File: src/rtl/uart_lcd_feeder_pkg.sv
// Shared constants and types for the UART-to-LCD line feeder: ASCII control codes,
// buffer geometry and the receiver state encoding.
package uart_lcd_feeder_pkg;

  localparam logic [7:0] ASCII_SPACE      = 8'h20;
  localparam logic [7:0] ASCII_CR         = 8'h0D;
  localparam logic [7:0] ASCII_LF         = 8'h0A;
  localparam logic [7:0] ASCII_FF         = 8'h0C;
  localparam logic [7:0] ASCII_LAST_PRINT = 8'h7E;

  localparam int LINE_CHARS = 6;
  localparam int N_CHARS    = 12;

  typedef enum logic [2:0] {
    RX_IDLE  = 3'd0,
    RX_START = 3'd1,
    RX_DATA  = 3'd2,
    RX_STOP  = 3'd3,
    RX_BREAK = 3'd4
  } rx_state_e;

  function automatic logic is_printable(input logic [7:0] b);
    return (b >= ASCII_SPACE) && (b <= ASCII_LAST_PRINT);
  endfunction

endpackage

File: src/rtl/uart_lcd_feeder_rx.sv
// 8N1 UART receiver: two-flop synchroniser, bit timer and framing FSM.
// byte_valid / frame_err are single-cycle strobes in the stop-sample cycle; byte_data is valid with byte_valid.
module uart_rx_core #(
  parameter int CLK_HZ = 50_000_000,
  parameter int BAUD   = 115200
) (
  input  logic       clk,
  input  logic       rst,
  input  logic       rxd,
  output logic [7:0] byte_data,
  output logic       byte_valid,
  output logic       frame_err
);
  import uart_lcd_feeder_pkg::*;

  localparam int DIV = CLK_HZ / BAUD;
  localparam int TW  = (DIV > 1) ? $clog2(DIV) : 1;
  localparam logic [TW-1:0] FULL_LAST = TW'(DIV - 1);
  localparam logic [TW-1:0] HALF_LAST = TW'(DIV / 2 - 1);

  rx_state_e     state_q, state_d;
  logic          meta_q, meta_d;
  logic          sync_q, sync_d;
  logic          prev_q, prev_d;
  logic [TW-1:0] timer_q, timer_d;
  logic [2:0]    bit_idx_q, bit_idx_d;
  logic [7:0]    shift_q, shift_d;

  always_ff @(posedge clk) begin
    if (rst) begin
      state_q   <= RX_IDLE;
      meta_q    <= 1'b1;
      sync_q    <= 1'b1;
      prev_q    <= 1'b1;
      timer_q   <= '0;
      bit_idx_q <= '0;
      shift_q   <= '0;
    end else begin
      state_q   <= state_d;
      meta_q    <= meta_d;
      sync_q    <= sync_d;
      prev_q    <= prev_d;
      timer_q   <= timer_d;
      bit_idx_q <= bit_idx_d;
      shift_q   <= shift_d;
    end
  end

  always_comb begin
    state_d = state_q;
    unique case (state_q)
      RX_IDLE:  if (prev_q && !sync_q) state_d = RX_START;
      RX_START: if (timer_q == HALF_LAST) state_d = sync_q ? RX_IDLE : RX_DATA;
      RX_DATA:  if (timer_q == FULL_LAST && bit_idx_q == 3'd7) state_d = RX_STOP;
      RX_STOP:  if (timer_q == FULL_LAST) state_d = sync_q ? RX_IDLE : RX_BREAK;
      RX_BREAK: if (sync_q) state_d = RX_IDLE;
      default:  state_d = RX_IDLE;
    endcase
  end

  always_comb begin
    meta_d     = rxd;
    sync_d     = meta_q;
    prev_d     = sync_q;
    timer_d    = timer_q;
    bit_idx_d  = bit_idx_q;
    shift_d    = shift_q;
    byte_valid = 1'b0;
    frame_err  = 1'b0;
    unique case (state_q)
      RX_START: begin
        if (timer_q == HALF_LAST) begin
          timer_d   = '0;
          bit_idx_d = '0;
        end else begin
          timer_d = timer_q + TW'(1);
        end
      end
      RX_DATA: begin
        if (timer_q == FULL_LAST) begin
          timer_d   = '0;
          shift_d   = {sync_q, shift_q[7:1]};
          bit_idx_d = bit_idx_q + 3'd1;
        end else begin
          timer_d = timer_q + TW'(1);
        end
      end
      RX_STOP: begin
        if (timer_q == FULL_LAST) begin
          timer_d    = '0;
          byte_valid = sync_q;
          frame_err  = !sync_q;
        end else begin
          timer_d = timer_q + TW'(1);
        end
      end
      default: timer_d = '0;
    endcase
  end

  assign byte_data = shift_q;

endmodule

File: src/rtl/uart_lcd_feeder.sv
// UART receiver feeding a 2x6 character buffer for the LCD text controller.
// Printable bytes are written at wr_ptr; CR, LF and FF move the cursor or clear the screen.
module uart_lcd_feeder #(
  parameter int CLK_HZ = 50_000_000,
  parameter int BAUD   = 115200
) (
  input  logic        clk,
  input  logic        rst,
  input  logic        rxd,
  output logic [95:0] line_data,
  output logic [7:0]  byte_data,
  output logic        byte_valid,
  output logic        frame_err,
  output logic [3:0]  wr_ptr
);
  import uart_lcd_feeder_pkg::*;

  localparam logic [3:0] PTR_LAST  = 4'(N_CHARS - 1);
  localparam logic [3:0] PTR_LINE1 = 4'(LINE_CHARS);

  logic [7:0] rx_byte;
  logic       rx_valid;
  logic       rx_err;

  uart_rx_core #(
    .CLK_HZ(CLK_HZ),
    .BAUD  (BAUD)
  ) u_rx (
    .clk       (clk),
    .rst       (rst),
    .rxd       (rxd),
    .byte_data (rx_byte),
    .byte_valid(rx_valid),
    .frame_err (rx_err)
  );

  logic [7:0] chars_q [N_CHARS];
  logic [7:0] chars_d [N_CHARS];
  logic [3:0] wr_ptr_q, wr_ptr_d;
  logic [7:0] byte_data_q, byte_data_d;
  logic       byte_valid_q, byte_valid_d;
  logic       frame_err_q, frame_err_d;

  always_ff @(posedge clk) begin
    if (rst) begin
      for (int i = 0; i < N_CHARS; i++) chars_q[i] <= ASCII_SPACE;
      wr_ptr_q     <= '0;
      byte_data_q  <= '0;
      byte_valid_q <= 1'b0;
      frame_err_q  <= 1'b0;
    end else begin
      chars_q      <= chars_d;
      wr_ptr_q     <= wr_ptr_d;
      byte_data_q  <= byte_data_d;
      byte_valid_q <= byte_valid_d;
      frame_err_q  <= frame_err_d;
    end
  end

  // Buffer update lands in the same register stage as byte_valid, so both appear together.
  always_comb begin
    chars_d      = chars_q;
    wr_ptr_d     = wr_ptr_q;
    byte_data_d  = byte_data_q;
    byte_valid_d = rx_valid;
    frame_err_d  = rx_err;
    if (rx_valid) begin
      byte_data_d = rx_byte;
      if (is_printable(rx_byte)) begin
        chars_d[wr_ptr_q] = rx_byte;
        wr_ptr_d = (wr_ptr_q == PTR_LAST) ? 4'd0 : wr_ptr_q + 4'd1;
      end else begin
        case (rx_byte)
          ASCII_CR: wr_ptr_d = 4'd0;
          ASCII_LF: wr_ptr_d = PTR_LINE1;
          ASCII_FF: begin
            for (int i = 0; i < N_CHARS; i++) chars_d[i] = ASCII_SPACE;
            wr_ptr_d = 4'd0;
          end
          default: ;
        endcase
      end
    end
  end

  for (genvar gi = 0; gi < N_CHARS; gi++) begin : g_pack
    assign line_data[8*gi +: 8] = chars_q[gi];
  end

  assign byte_data  = byte_data_q;
  assign byte_valid = byte_valid_q;
  assign frame_err  = frame_err_q;
  assign wr_ptr     = wr_ptr_q;

endmodule

File: config.mk
export PLATFORM = asap7
export DESIGN_NAME = uart_lcd_feeder
export DESIGN_NICKNAME = d
export VERILOG_FILES = /design/src/rtl/uart_lcd_feeder_pkg.sv /design/src/rtl/uart_lcd_feeder_rx.sv /design/src/rtl/uart_lcd_feeder.sv
export SDC_FILE = /design/constraint.sdc
export NUM_CORES = 1
export LEC_CHECK = 0
export BUFFER_PORTS_ARGS = -buffer_cell BUFx2_ASAP7_75t_R
export CAP_MARGIN = 10
export CORE_MARGIN = 1.5
export CORE_UTILIZATION = 56
export CORNER = BC
export CTS_CLUSTER_DIAMETER = 20
export DETAILED_ROUTE_END_ITERATION = 12
export PLACE_DENSITY = 0.9
export REMOVE_ABC_BUFFERS = 1
export SLEW_MARGIN = 25
export SYNTH_ARGS = -nofsm -noshare
export SYNTH_HDL_FRONTEND = slang
export SYNTH_SLANG_ARGS = --single-unit
export TNS_END_PERCENT = 100
File: constraint.sdc
# times in ps, capacitances in fF
create_clock -name clk -period 290 [get_ports clk]
set_input_delay 14.5 -clock clk [delete_from_list [all_inputs] [get_ports clk]]
set_output_delay 14.5 -clock clk [all_outputs]
set_load 2 [all_outputs]
# Word level (Yosys, flattened, before mapping)
# Index checks and enable logic that the tools add are counted.
# Widths: inputs -> output; s select.
# word_totals
ff_bits	136
inputBits	3
output_inout_bits	110
word_cells	91
# classes
add_sub_neg	3
n_lt_le_gt_ge	4
eq_ne	17
n_mux	24
n_bitwise	3
n_reduce_logical	17
# ops
operator	count
$mux 96	2
$bwmux 96	1
$demux 8 s4	1
$eq 8x4->1 const B	3
$mux 3	8
$mux 9	2
$pmux 9 s2	1
$pmux 3 s5	1
$ne 2x1->1 const B	6
$add 9x1->9 const B	1
$eq 9x8->1 const B	1
$eq 9x9->1 const B	1
$ge 8x6->1 const B	1
$le 8x7->1 const B	1
$mux 4	2
$mux 8	1
$pmux 4 s2	1
$eq 3x2->1 const B	2
$eq 3x3->1 const B	2
$pmux 3 s2	1
$reduce_and 2->1	3
$ge 5x5->1 const B	1
$lt 5x1->1 const B	1
$not 4->5	1
other kinds (16)	23

# Longest topological paths before layout
# Gate-level depths: netlist of run 1.
# logic_depth
word_depth	7
depth_mapped	8
ltp_nobuf	5

# Modules after synthesis
# From an unflattened synthesis of run 1, not the netlist that was laid out.
# unflattened
hier_cells	617
area_unflattened_um2	80.496
# by_module_without_submodules
mod	instances	cells_per_inst	area_each_um2	seq_area_each_um2
uart_lcd_feeder	1	476	61.994	28.577
uart_rx_core	1	141	18.502	7.582

# Worst setup path before layout of run 1
# OpenSTA, ideal clock, no wires.
# synth_path
path_kind	flip-flop to flip-flop
start	reg u_rx.timer_q[0]
end	reg chars_q (netlist bit line_data[0])
setup_time_ps	13.2
arrival_ps	216.2
required_ps	276.8
slack_ps	60.6
stages_incl_launch_ff	9
period_less_slack_ps	229.4
path_cell_list	DFFHQNx1 -> BUFx6f -> OR2x2 -> OR5x1 -> OR3x1 -> BUFx6f -> OR3x2 -> BUFx12f -> OAI22x1
# synth_via
elab_chain_cells	4
# synth_rtl
item	line	rtl
start, declared	uart_lcd_feeder_rx.sv:25	logic [TW-1:0] timer_q, timer_d;
start signal, assigned	uart_lcd_feeder_rx.sv:43	timer_q <= timer_d;
$eq 9x9->1	uart_lcd_feeder_rx.sv:89	if (timer_q == FULL_LAST) begin
$mux 1	uart_lcd_feeder_rx.sv:89	
$mux 1	uart_lcd_feeder_rx.sv:70	unique case (state_q)
$reduce_and 2->1 (no line)	--	
end signal, assigned	uart_lcd_feeder.sv:52	chars_q <= chars_d;
end, declared	uart_lcd_feeder.sv:37	logic [7:0] chars_q [N_CHARS];
# No other way between the ends.
# A chain may end at the register's enable or synchronous reset.

# Worst setup path after layout of run 1
# layout_path
start	reg u_rx.timer_q[8]
end	reg chars_q (netlist bit line_data[70])
# Same word-level chain as after synthesis.

==> results of run 1 <==
kinds of logic after synthesis:
logic type | synth area share (%)
xor+xnor | 0.5971
other cells | 0.05428
buf+inv | 12.99
flops | 44.87
compound gates | 24.44
simple gates | 17.04
per-layer routing:
layer / vias up / GRT usage [%]
M7: - / 0
M6: 0 / 0
M5: 0 / 2.759
M4: 79 / 2.645
M3: 360 / 18.62
M2: 2975 / 19.09
M1: 2189 / -
synth_stat cells (5+ instances only):
master and number:
OR2x2 5, AND3x1 16, OA211x2 25, OR3x2 5, OR3x1 14, AO21x1 39, DFFHQNx1 124, OAI22x1 72
OR5x1 5, AND2x2 8, NOR2x1 5, OA21x2 15, OR4x1 6, BUFx2 48, NAND2x1 66, AND4x1 12
INVx1 116, BUFx12f 5
stage by stage:
step / std cells / setup WS [ps] / hold WS (ps)
floorplan: 564 / -4.017 / 9.765
global placement: 757 / 51.52 / 30.61
detailed placement: 757 / 46.67 / 30.82
CTS: 793 / 41.94 / 1.098
global route: 793 / 33.76 / 1.750
finish: 793 / 38.39 / 2.845
path summary, 6_finish.rpt:
path	start	to	cells after the start
worst max-delay path	u_rx.timer_q[8]	line_data[70]	6
worst min-delay path	rxd	u_rx.meta_q	5
worst max register to register	u_rx.timer_q[8]	line_data[70]	6
worst min register to register	u_rx.meta_q	u_rx.prev_d	1
worst min-delay path: stages:
cell and delay (ps):
BUFx2 10, BUFx2 12, BUFx2 12, OR2x2 14
BUFx2 13
flip-flops by register name, summed over array words and instances (netlist names), 3 cells and up:
| register | flops |
|---|---|
| wr_ptr | 4 |
| u_rx.byte_data | 8 |
| u_rx.timer_q | 9 |
| line_data | 84 |
| byte_data | 8 |
| u_rx.bit_idx_q | 3 |
| u_rx.state_q | 3 |
final cells by class:
type | instances | area (µm²)
well taps | 86 | 2.508
multi-input cells | 312 | 33.91
clock inverters | 5 | 0.4228
repair buffers | 112 | 8.384
flip-flops and latches | 124 | 36.16
inverters | 116 | 5.074
clock buffers | 26 | 5.570
tie cells | 12 | 0.5249
fillers | 644 | 46.00
power by group:
group | total (mW) | internal, mW | leakage, nW | switching [mW]
logic | 0.0333 | 0.00858 | 32.1 | 0.0247
registers | 0.649 | 0.647 | 19.9 | 0.00158
clock network | 0.821 | 0.548 | 5.65 | 0.273
cell usage in the layout, fill, tap and decap left out, types with 8 or more instances in the layout:
cell type / instances
DFFHQNx1: 124
INVx1: 116
BUFx2: 106
OAI22x1: 72
NAND2x1: 66
AO21x1: 39
OA211x2: 25
AND3x1: 16
BUFx10: 16
OA21x2: 15
OR3x1: 14
AND4x1: 12
TIELOx1: 12
AND2x2: 8
==> results by group, run 1 <==
Drt
  – WL per Instance: 2.081 µm
  – Drt initial violations: 160
  – Post-DRT Antenna Nets: 0
  – WL M2: 600 µm
  – Wire length on M4: 147 µm
  – Drt via density: around 7
  – DRC viols: 0
  – Top Layer Used: M5
  – Router iterations before antenna repair: 4
  – Final wirelength: roughly 1.7 mm
  – M3 wire length: 847 µm
  – Total number of vias: 5603

Worst setup path
  – Data required, critical path: 336 ps
  – Slowest stage cell, crit path: DFFHQNx1
  – Worst Path Max Fanout: 12
  – CP Launch Type: register
  – WS Path Type: register to register
  – Worst reg-to-reg setup slack: about 38 ps
  – CP arrival: slightly below 300 ps
  – Worst path buffer plus inverter count: 1
  – CP Capture Type: register
  – Max incr delay on CP: 47 ps
  – Worst-path cell chain: OR2x2 -> OR5x1 -> OR3x1 -> OR4x1 -> BUFx3 -> OAI22x1
  – Cell family with most CP delay: simple AND/OR/NAND/NOR gates

Place
  – IO buf count: 100
  – Routability cong.: approximately 0.55
  – DP Area: 86.20 µm²
  – HPWL Detailed: 1.186 mm

Cells and area
  – Finished Core Util: 66.80%
  – Final net count: 698
  – # diodes: 0
  – Share of cells above drive strength 1: 28.85%
  – Final instance area: 92.55 µm²
  – Area Growth Syn to Fin: 14.85%

Pwr
  – Max VDD drop: about 0.0066 V
  – Power Density: around 16000 nW/µm²
  – Total power: ~1.5 mW
  – Cell leakage power: 57.58 nW

Global routing
  – Total track usage: approximately 8.9%
  – Vias in the first global route: roughly 5300
  – Total congestion overflow: 0
  – First-pass GRT wire length: 2.642 mm
  – Largest net degree at the start of global routing: 29

Clocking
  – Clk sinks: about 120
  – TritonCTS clock tree: done
  – Depth of the CTS H-tree: 4
  – CTS buffer count: 17
  – # hold bufs at CTS: 5
  – CTS root buffer: BUFx4
  – Clk Latency, worst-skew pair: 62 ps
  – Clock Tree Buf Depth: 2
  – PostCTS Resize Cnt: 0
  – Clock-pin slew on the worst setup and hold paths: 13 ps
  – Postcts setup bufs: 0

Logic synthesis
  – Synth warn: 1
  – Avg Synthesized Cell Area: 0.1319 µm²
  – Top FF cell, synth: DFFHQNx1
  – Register area share after synthesis: 44.87%
  – Register bit count reported by yosys: about 120
  – Mapped Area: between 80 and 90 µm²
  – Yosys top cell by area: DFFHQNx1
  – Async set or reset register ratio after synthesis: 0%
  – Cells after Synth: slightly above 600
  – Synth top area cells: DFFHQNx1, OAI22x1, NAND2x1, INVx1, BUFx2
  – Post-synth top area share: roughly 45%
  – Netlist cell types: 32

STA
  – Final Critical Period: 251.6 ps
  – Slew Limit Fails: 0
  – Setup_tns: 0 ps
  – Rel. slew slack: a little over two thirds
  – Final setup viols: 0
  – Worst Skew: around 4.0 ps
  – Slew @ Worst Pin: 97.31 ps
  – Tcrit/Tclk final: 86.76%
  – Hold Vio Cnt, Final: 0
  – Fmax: 3974 MHz
  – RSZ-0062 raised after global routing: no

Die
  – Die W: 15.00 µm
  – Effective utilization at floorplan: between 50% and 60%
  – Die Span Y: between 10 and 15 µm
  – Die footprint: 224.9 µm²
  – Core ar.: 138.6 µm²
  – Boundary pin count: 113
  – Row cnt: 43

Hold path
  – Hold Crit Class: input port to register

Run
  – Max_cap viols: 0

Status
  – Status: finished clean
Power figures use the tool's default switching activity.
==> run 2: changes to the inputs <==
--- a/config.mk
+++ b/config.mk
@@ -8,11 +8,11 @@
 export BUFFER_PORTS_ARGS = -buffer_cell BUFx2_ASAP7_75t_R
 export CAP_MARGIN = 10
 export CORE_MARGIN = 1.5
-export CORE_UTILIZATION = 56
+export CORE_UTILIZATION = 51
 export CORNER = BC
 export CTS_CLUSTER_DIAMETER = 20
 export DETAILED_ROUTE_END_ITERATION = 12
-export PLACE_DENSITY = 0.9
+export PLACE_DENSITY = 0.87
 export REMOVE_ABC_BUFFERS = 1
 export SLEW_MARGIN = 25
 export SYNTH_ARGS = -nofsm -noshare
==> constraint.sdc (replaced) <==
# times in ps, capacitances in fF
create_clock -name clk -period 200 [get_ports clk]
set_input_delay 10 -clock clk [delete_from_list [all_inputs] [get_ports clk]]
set_output_delay 10 -clock clk [all_outputs]
set_load 2 [all_outputs]
==> results by group, run 2 (synthesis results as in run 1) <==
Status
  – Failing checks: setup timing
  – Status: complete, but fails checks

Clocking
  – CTS buffer count: 17
  – Depth of the CTS H-tree: 4
  – Clk sinks: 124
  – Clock-pin slew on the worst setup and hold paths: 12 ps
  – Clk Latency, worst-skew pair: 61 ps
  – CTS root buffer: BUFx4
  – Clock Tree Buf Depth: 2
  – TritonCTS clock tree: done

Worst setup path
  – CP Capture Type: register
  – Worst reg-to-reg setup slack: -5 ps
  – Data required, critical path: 247 ps
  – Reg2reg end: line_data[70]
  – Worst Path Max Fanout: 8
  – CP Launch Type: register
  – Critical Path Sink: line_data[70]
  – R2R depth: 6
  – R2R Path Start: u_rx.timer_q[8]
  – Crit. Startpoint: u_rx.timer_q[8]
  – WS Path Type: register to register
  – CP arrival: between 200 and 300 ps

Cells and area
  – Finished Core Util: around two thirds
  – Final net count: about 780
  – Area Growth Syn to Fin: 26.56%
  – Most frequent cells in the layout: DFFHQNx1, INVx1, BUFx2, OAI22x1, NAND2x1
  – Share of cells above drive strength 1: 37.80%
  – Max FFs per register: 84
  – # diodes: 0
  – Most common cell after layout, fill and taps aside: DFFHQNx1

Drt
  – Final wirelength: 1.834 mm
  – WL per Instance: 2.077 µm
  – DRC viols: 0
  – Total number of vias: 6053
  – Post-DRT Antenna Nets: 0
  – Router iterations before antenna repair: 3
  – Drt initial violations: 138
  – Drt via density: 6.855

Die
  – Die W: 15.57 µm
  – Boundary pin count: 113
  – Die footprint: 242.4 µm²
  – Die Span Y: between 15 and 20 µm
  – Effective utilization at floorplan: 51.79%
  – Row cnt: 46
  – Core ar.: ~160 µm²

STA
  – Tcrit/Tclk final: 102.5%
  – RSZ-0062 raised after global routing: yes
  – Slew Limit Fails: 0
  – Final setup viols: 34
  – Final Critical Period: between 200 and 250 ps
  – Slew @ Worst Pin: 72.48 ps
  – Hold WS: 11.27 ps
  – Final worst setup slack: -4.960 ps
  – Rel. slew slack: 77.35%
  – Fmax: 4879 MHz
  – Worst Skew: 3.441 ps
  – Hold Vio Cnt, Final: 0

Global routing
  – Vias in the first global route: 5567
  – Total track usage: 8.711%
  – First-pass GRT wire length: 2.746 mm
  – Largest net degree at the start of global routing: 30
  – Total congestion overflow: 0

Pwr
  – Max VDD drop: between 0.007 and 0.008 V
  – Cell leakage power: 71.96 nW
  – Power Density: roughly 21000 nW/µm²

Place
  – IO buf count: 100
  – Routability cong.: 0.5571
  – HPWL Detailed: 1.303 mm

Hold path
  – HP Start: rxd
  – Hold Crit Class: input port to register

Run
  – Max_cap viols: 0
run 2: cell types whose count changed in the layout (fill, tap and decap cells not counted), sizes merged:
cell / previous run / this run
BUF: 138 / 220
OA211: 25 / 27
run 2: timing repair:
action | 4_1_cts | 5_1_grt
hold buffers | 6 | 1
setup endpoints to repair | 72 | 69
resized for setup | 6 | 25
gates cloned | 2 | 6
endpoints found under the hold margin | 22 | 1
setup buffers | 0 | 8
pin swaps | 12 | 33
run 2: per-layer routing:
layer,wire [µm],vias to the layer above,global-route usage (%)
M7,0,-,0
M1,-,2363,-
M3,932,411,18.05
M6,0,0,0
M2,640,3200,18.28
M5,56,0,2.635
M4,205,79,3.252
run 2: per-stage QoR:
step           setup WS (ps)  area [µm²]  setup TNS (ps)  power, mW  std cells
2_1_floorplan         -94.02       75.67           -8343      1.006        564
3_3_place_gp          -7.744       93.37          -283.4      1.027        829
3_5_place_dp          -10.85       93.37          -419.3      1.028        829
4_1_cts               -2.303       99.93          -16.54      2.168        868
5_1_grt               -8.977       102.0          -304.8      2.205        883
6_report              -4.960       102.0          -79.39      2.167        883
run 2: worst min-delay path by stage:
stage,end,slack (ps),cells past startpoint
after floorplan,wr_ptr[1],5,1
after detailed placement,u_rx.meta_q,26,2
after CTS,u_rx.meta_q,1,4
final,u_rx.meta_q,11,6
after global placement,u_rx.meta_q,26,2
after global routing,u_rx.meta_q,10,6
run 2: worst max-delay path, cell delays in order (launching register included):
cell and delay (ps):
DFFHQNx1 38, OR2x2 18, OR5x1 29, OR3x2 34, OR4x1 35, BUFx6f 20
OAI22x1 12
run 2: area by class of cell:
class / count / area (µm²)
Timing Repair Buffer: 194 / 17.26
Clock buffer: 26 / 5.365
Tie cell: 12 / 0.5249
Clock inverter: 5 / 0.4520
Fill cell: 690 / 53.61
Tap cell: 92 / 2.683
Inverter: 116 / 5.074
Multi-Input combinational cell: 314 / 34.47
Sequential cell: 124 / 36.16
run 2: report_power, final:
part / switching (mW) / internal (mW) / leakage (nW)
logic: 0.0404 / 0.0239 / 46.6
registers: 0.000928 / 0.939 / 19.9
clock network: 0.400 / 0.763 / 5.45
total: 0.442 / 1.73 / 72.0
==> run 3: changes to the inputs <==
--- a/config.mk
+++ b/config.mk
@@ -5,7 +5,7 @@
 export SDC_FILE = /design/constraint.sdc
 export NUM_CORES = 1
 export LEC_CHECK = 0
-export BUFFER_PORTS_ARGS = -buffer_cell BUFx2_ASAP7_75t_R
+export BUFFER_PORTS_ARGS = -buffer_cell BUFx4_ASAP7_75t_R
 export CAP_MARGIN = 10
 export CORE_MARGIN = 1.5
 export CORE_UTILIZATION = 51
@@ -14,6 +14,7 @@
 export DETAILED_ROUTE_END_ITERATION = 12
 export PLACE_DENSITY = 0.87
 export REMOVE_ABC_BUFFERS = 1
+export SKIP_CTS_REPAIR_TIMING = 1
 export SLEW_MARGIN = 25
 export SYNTH_ARGS = -nofsm -noshare
 export SYNTH_HDL_FRONTEND = slang
==> results by group, run 3 (synthesis results as in run 1) <==
STA
  – Slew Limit Fails: 0
  – Fmax: roughly 4900 MHz
  – Final worst setup slack: -3.344 ps
  – Slew @ Worst Pin: 72.79 ps
  – Final setup viols: 37
  – Hold Vio Cnt, Final: 0
  – Setup_tns: -61.54 ps
  – Worst Skew: 3.760 ps
  – Tcrit/Tclk final: 101.7%
  – Final Critical Period: 203.3 ps
  – Rel. slew slack: between 70 and 80%
  – RSZ-0062 raised after global routing: yes

Place
  – HPWL Detailed: 1.317 mm
  – Worst slack, placed: -13.23 ps
  – Routability cong.: 0.5339
  – IO buf count: 100
  – DP Area: ~97 µm²
  – Cells after DPL: 833

Cells and area
  – Final net count: a little under 800
  – Finished Core Util: 67.58%
  – Max FFs per register: 84
  – Area Growth Syn to Fin: 30.49%
  – Finished Layout Cells: between 800 and 900
  – Most common cell after layout, fill and taps aside: DFFHQNx1
  – Final instance area: approximately 110 µm²
  – # diodes: 0
  – Share of cells above drive strength 1: between 30% and 40%
  – Most frequent cells in the layout: DFFHQNx1, INVx1, BUFx4, OAI22x1, NAND2x1

Global routing
  – Largest net degree at the start of global routing: 23
  – Total congestion overflow: 0
  – First-pass GRT wire length: 2.783 mm
  – Vias in the first global route: 5617
  – Total track usage: 8.773%

Clocking
  – Clk sinks: roughly 120
  – Clock-pin slew on the worst setup and hold paths: around 12 ps
  – TritonCTS clock tree: done
  – Clock Tree Buf Depth: 2
  – CTS root buffer: BUFx4
  – Depth of the CTS H-tree: 4
  – Clk Latency, worst-skew pair: 62 ps
  – CTS buffer count: 17

Pwr
  – Cell leakage power: between 70 and 80 nW
  – Int Pwr: 1.793 mW
  – Switching share of power: just over 20%
  – Seq pwr share: 41.5%
  – Sw power: 470.8 µW
  – Power Density: 21530 nW/µm²
  – Clock power frac: approximately 56%
  – Max VDD drop: between 0.007 and 0.008 V
  – Comb power frac: between 2 and 3%

Drt
  – Post-DRT Antenna Nets: 0
  – Total number of vias: 6068
  – Drt initial violations: 181
  – WL per Instance: 2.045 µm
  – DRC viols: 0
  – Router iterations before antenna repair: 4
  – Drt via density: 6.864
  – Final wirelength: 1.808 mm

Worst setup path
  – Worst path buffer plus inverter count: 1
  – Worst Path Max Fanout: 8
  – Max incr delay on CP: between 30 and 40 ps
  – Cell family with most CP delay: simple AND/OR/NAND/NOR gates
  – Slowest stage cell, crit path: DFFHQNx1
  – WS Path Type: register to register
  – CP arrival: 250 ps
  – CP Launch Type: register
  – Worst-path cell chain: OR2x2 -> OR5x1 -> OR3x2 -> OR4x1 -> BUFx6f -> OAI22x1
  – Data required, critical path: around 250 ps
  – CP Capture Type: register

Die
  – Effective utilization at floorplan: 51.79%
  – Core ar.: around 160 µm²
  – Row cnt: 46
  – Die W: 15.57 µm
  – Die Span Y: roughly 16 µm
  – Boundary pin count: 113
  – Die footprint: 242.4 µm²

Hold path
  – Hold Crit Class: input port to register

Run
  – Max_cap viols: 0

Status
  – Status: complete, but fails checks
  – Failing checks: setup timing
## run 3: cell count changes in the layout (fill, tap and decap cells not counted), moves of 2 or more
cell / change
INVx5: -2
AO21x1: +3
BUFx4f: +2
BUFx2: -105
BUFx4: +100
AO21x2: -3
BUFx6f: -6
BUFx3: +9
INVx6: +4
## run 3: layout make-up
type / count / area (µm²)
Tie cell: 12 / 0.5249
Clock inverter: 6 / 0.6415
Sequential cell: 124 / 36.16
Clock buffer: 26 / 5.730
Multi-Input combinational cell: 313 / 34.31
Inverter: 116 / 5.074
Timing Repair Buffer: 195 / 20.03
Tap cell: 92 / 2.683
Fill cell: 679 / 50.45
## run 3: path summary, 6_finish.rpt
| check | from | end | slack (ps) | cells after the start |
|---|---|---|---|---|
| max reg2reg | u_rx.timer_q[8] | line_data[94] | -3 | 6 |
| max | u_rx.timer_q[8] | line_data[94] | -3 | 6 |
| min reg2reg | u_rx.meta_q | u_rx.prev_d | 31 | 1 |
| min | rst | wr_ptr[1] | 3 | 4 |
## run 3: metal layers
layer,routed length [µm],global-route usage (%),part of all wire (%),up-vias
M1,-,-,-,2361
M2,644,18.50,36,3237
M3,929,18.61,51,398
M4,180,2.898,10,72
M5,53,2.351,2.9,0
M6,0,0,0,0
M7,0,0,0,-
## run 3: worst reg2reg max path: stages (launching register included)
cell and delay [ps]:
DFFHQNx1 37, OR2x2 19, OR5x1 29, OR3x2 35
OR4x1 36, BUFx6f 20, OAI22x1 13
## run 3: per-stage QoR
stage                     total power, mW  hold WS [ps]
after global placement              1.028         30.63
after detailed placement            1.029         30.81
final                               2.264         2.636
after CTS                           2.266        -32.99
after floorplan                     1.006         5.265
after global routing                2.301         1.692
## run 3: power by group through the flow
stage | registers (mW) | logic [mW] | clock network, mW
4_1_cts | 0.939 | 0.0608 | 1.27
2_1_floorplan | 0.970 | 0.0361 | 0
5_1_grt | 0.938 | 0.0660 | 1.30
3_5_place_dp | 0.968 | 0.0605 | 0
3_3_place_gp | 0.968 | 0.0597 | 0
6_report | 0.939 | 0.0633 | 1.26
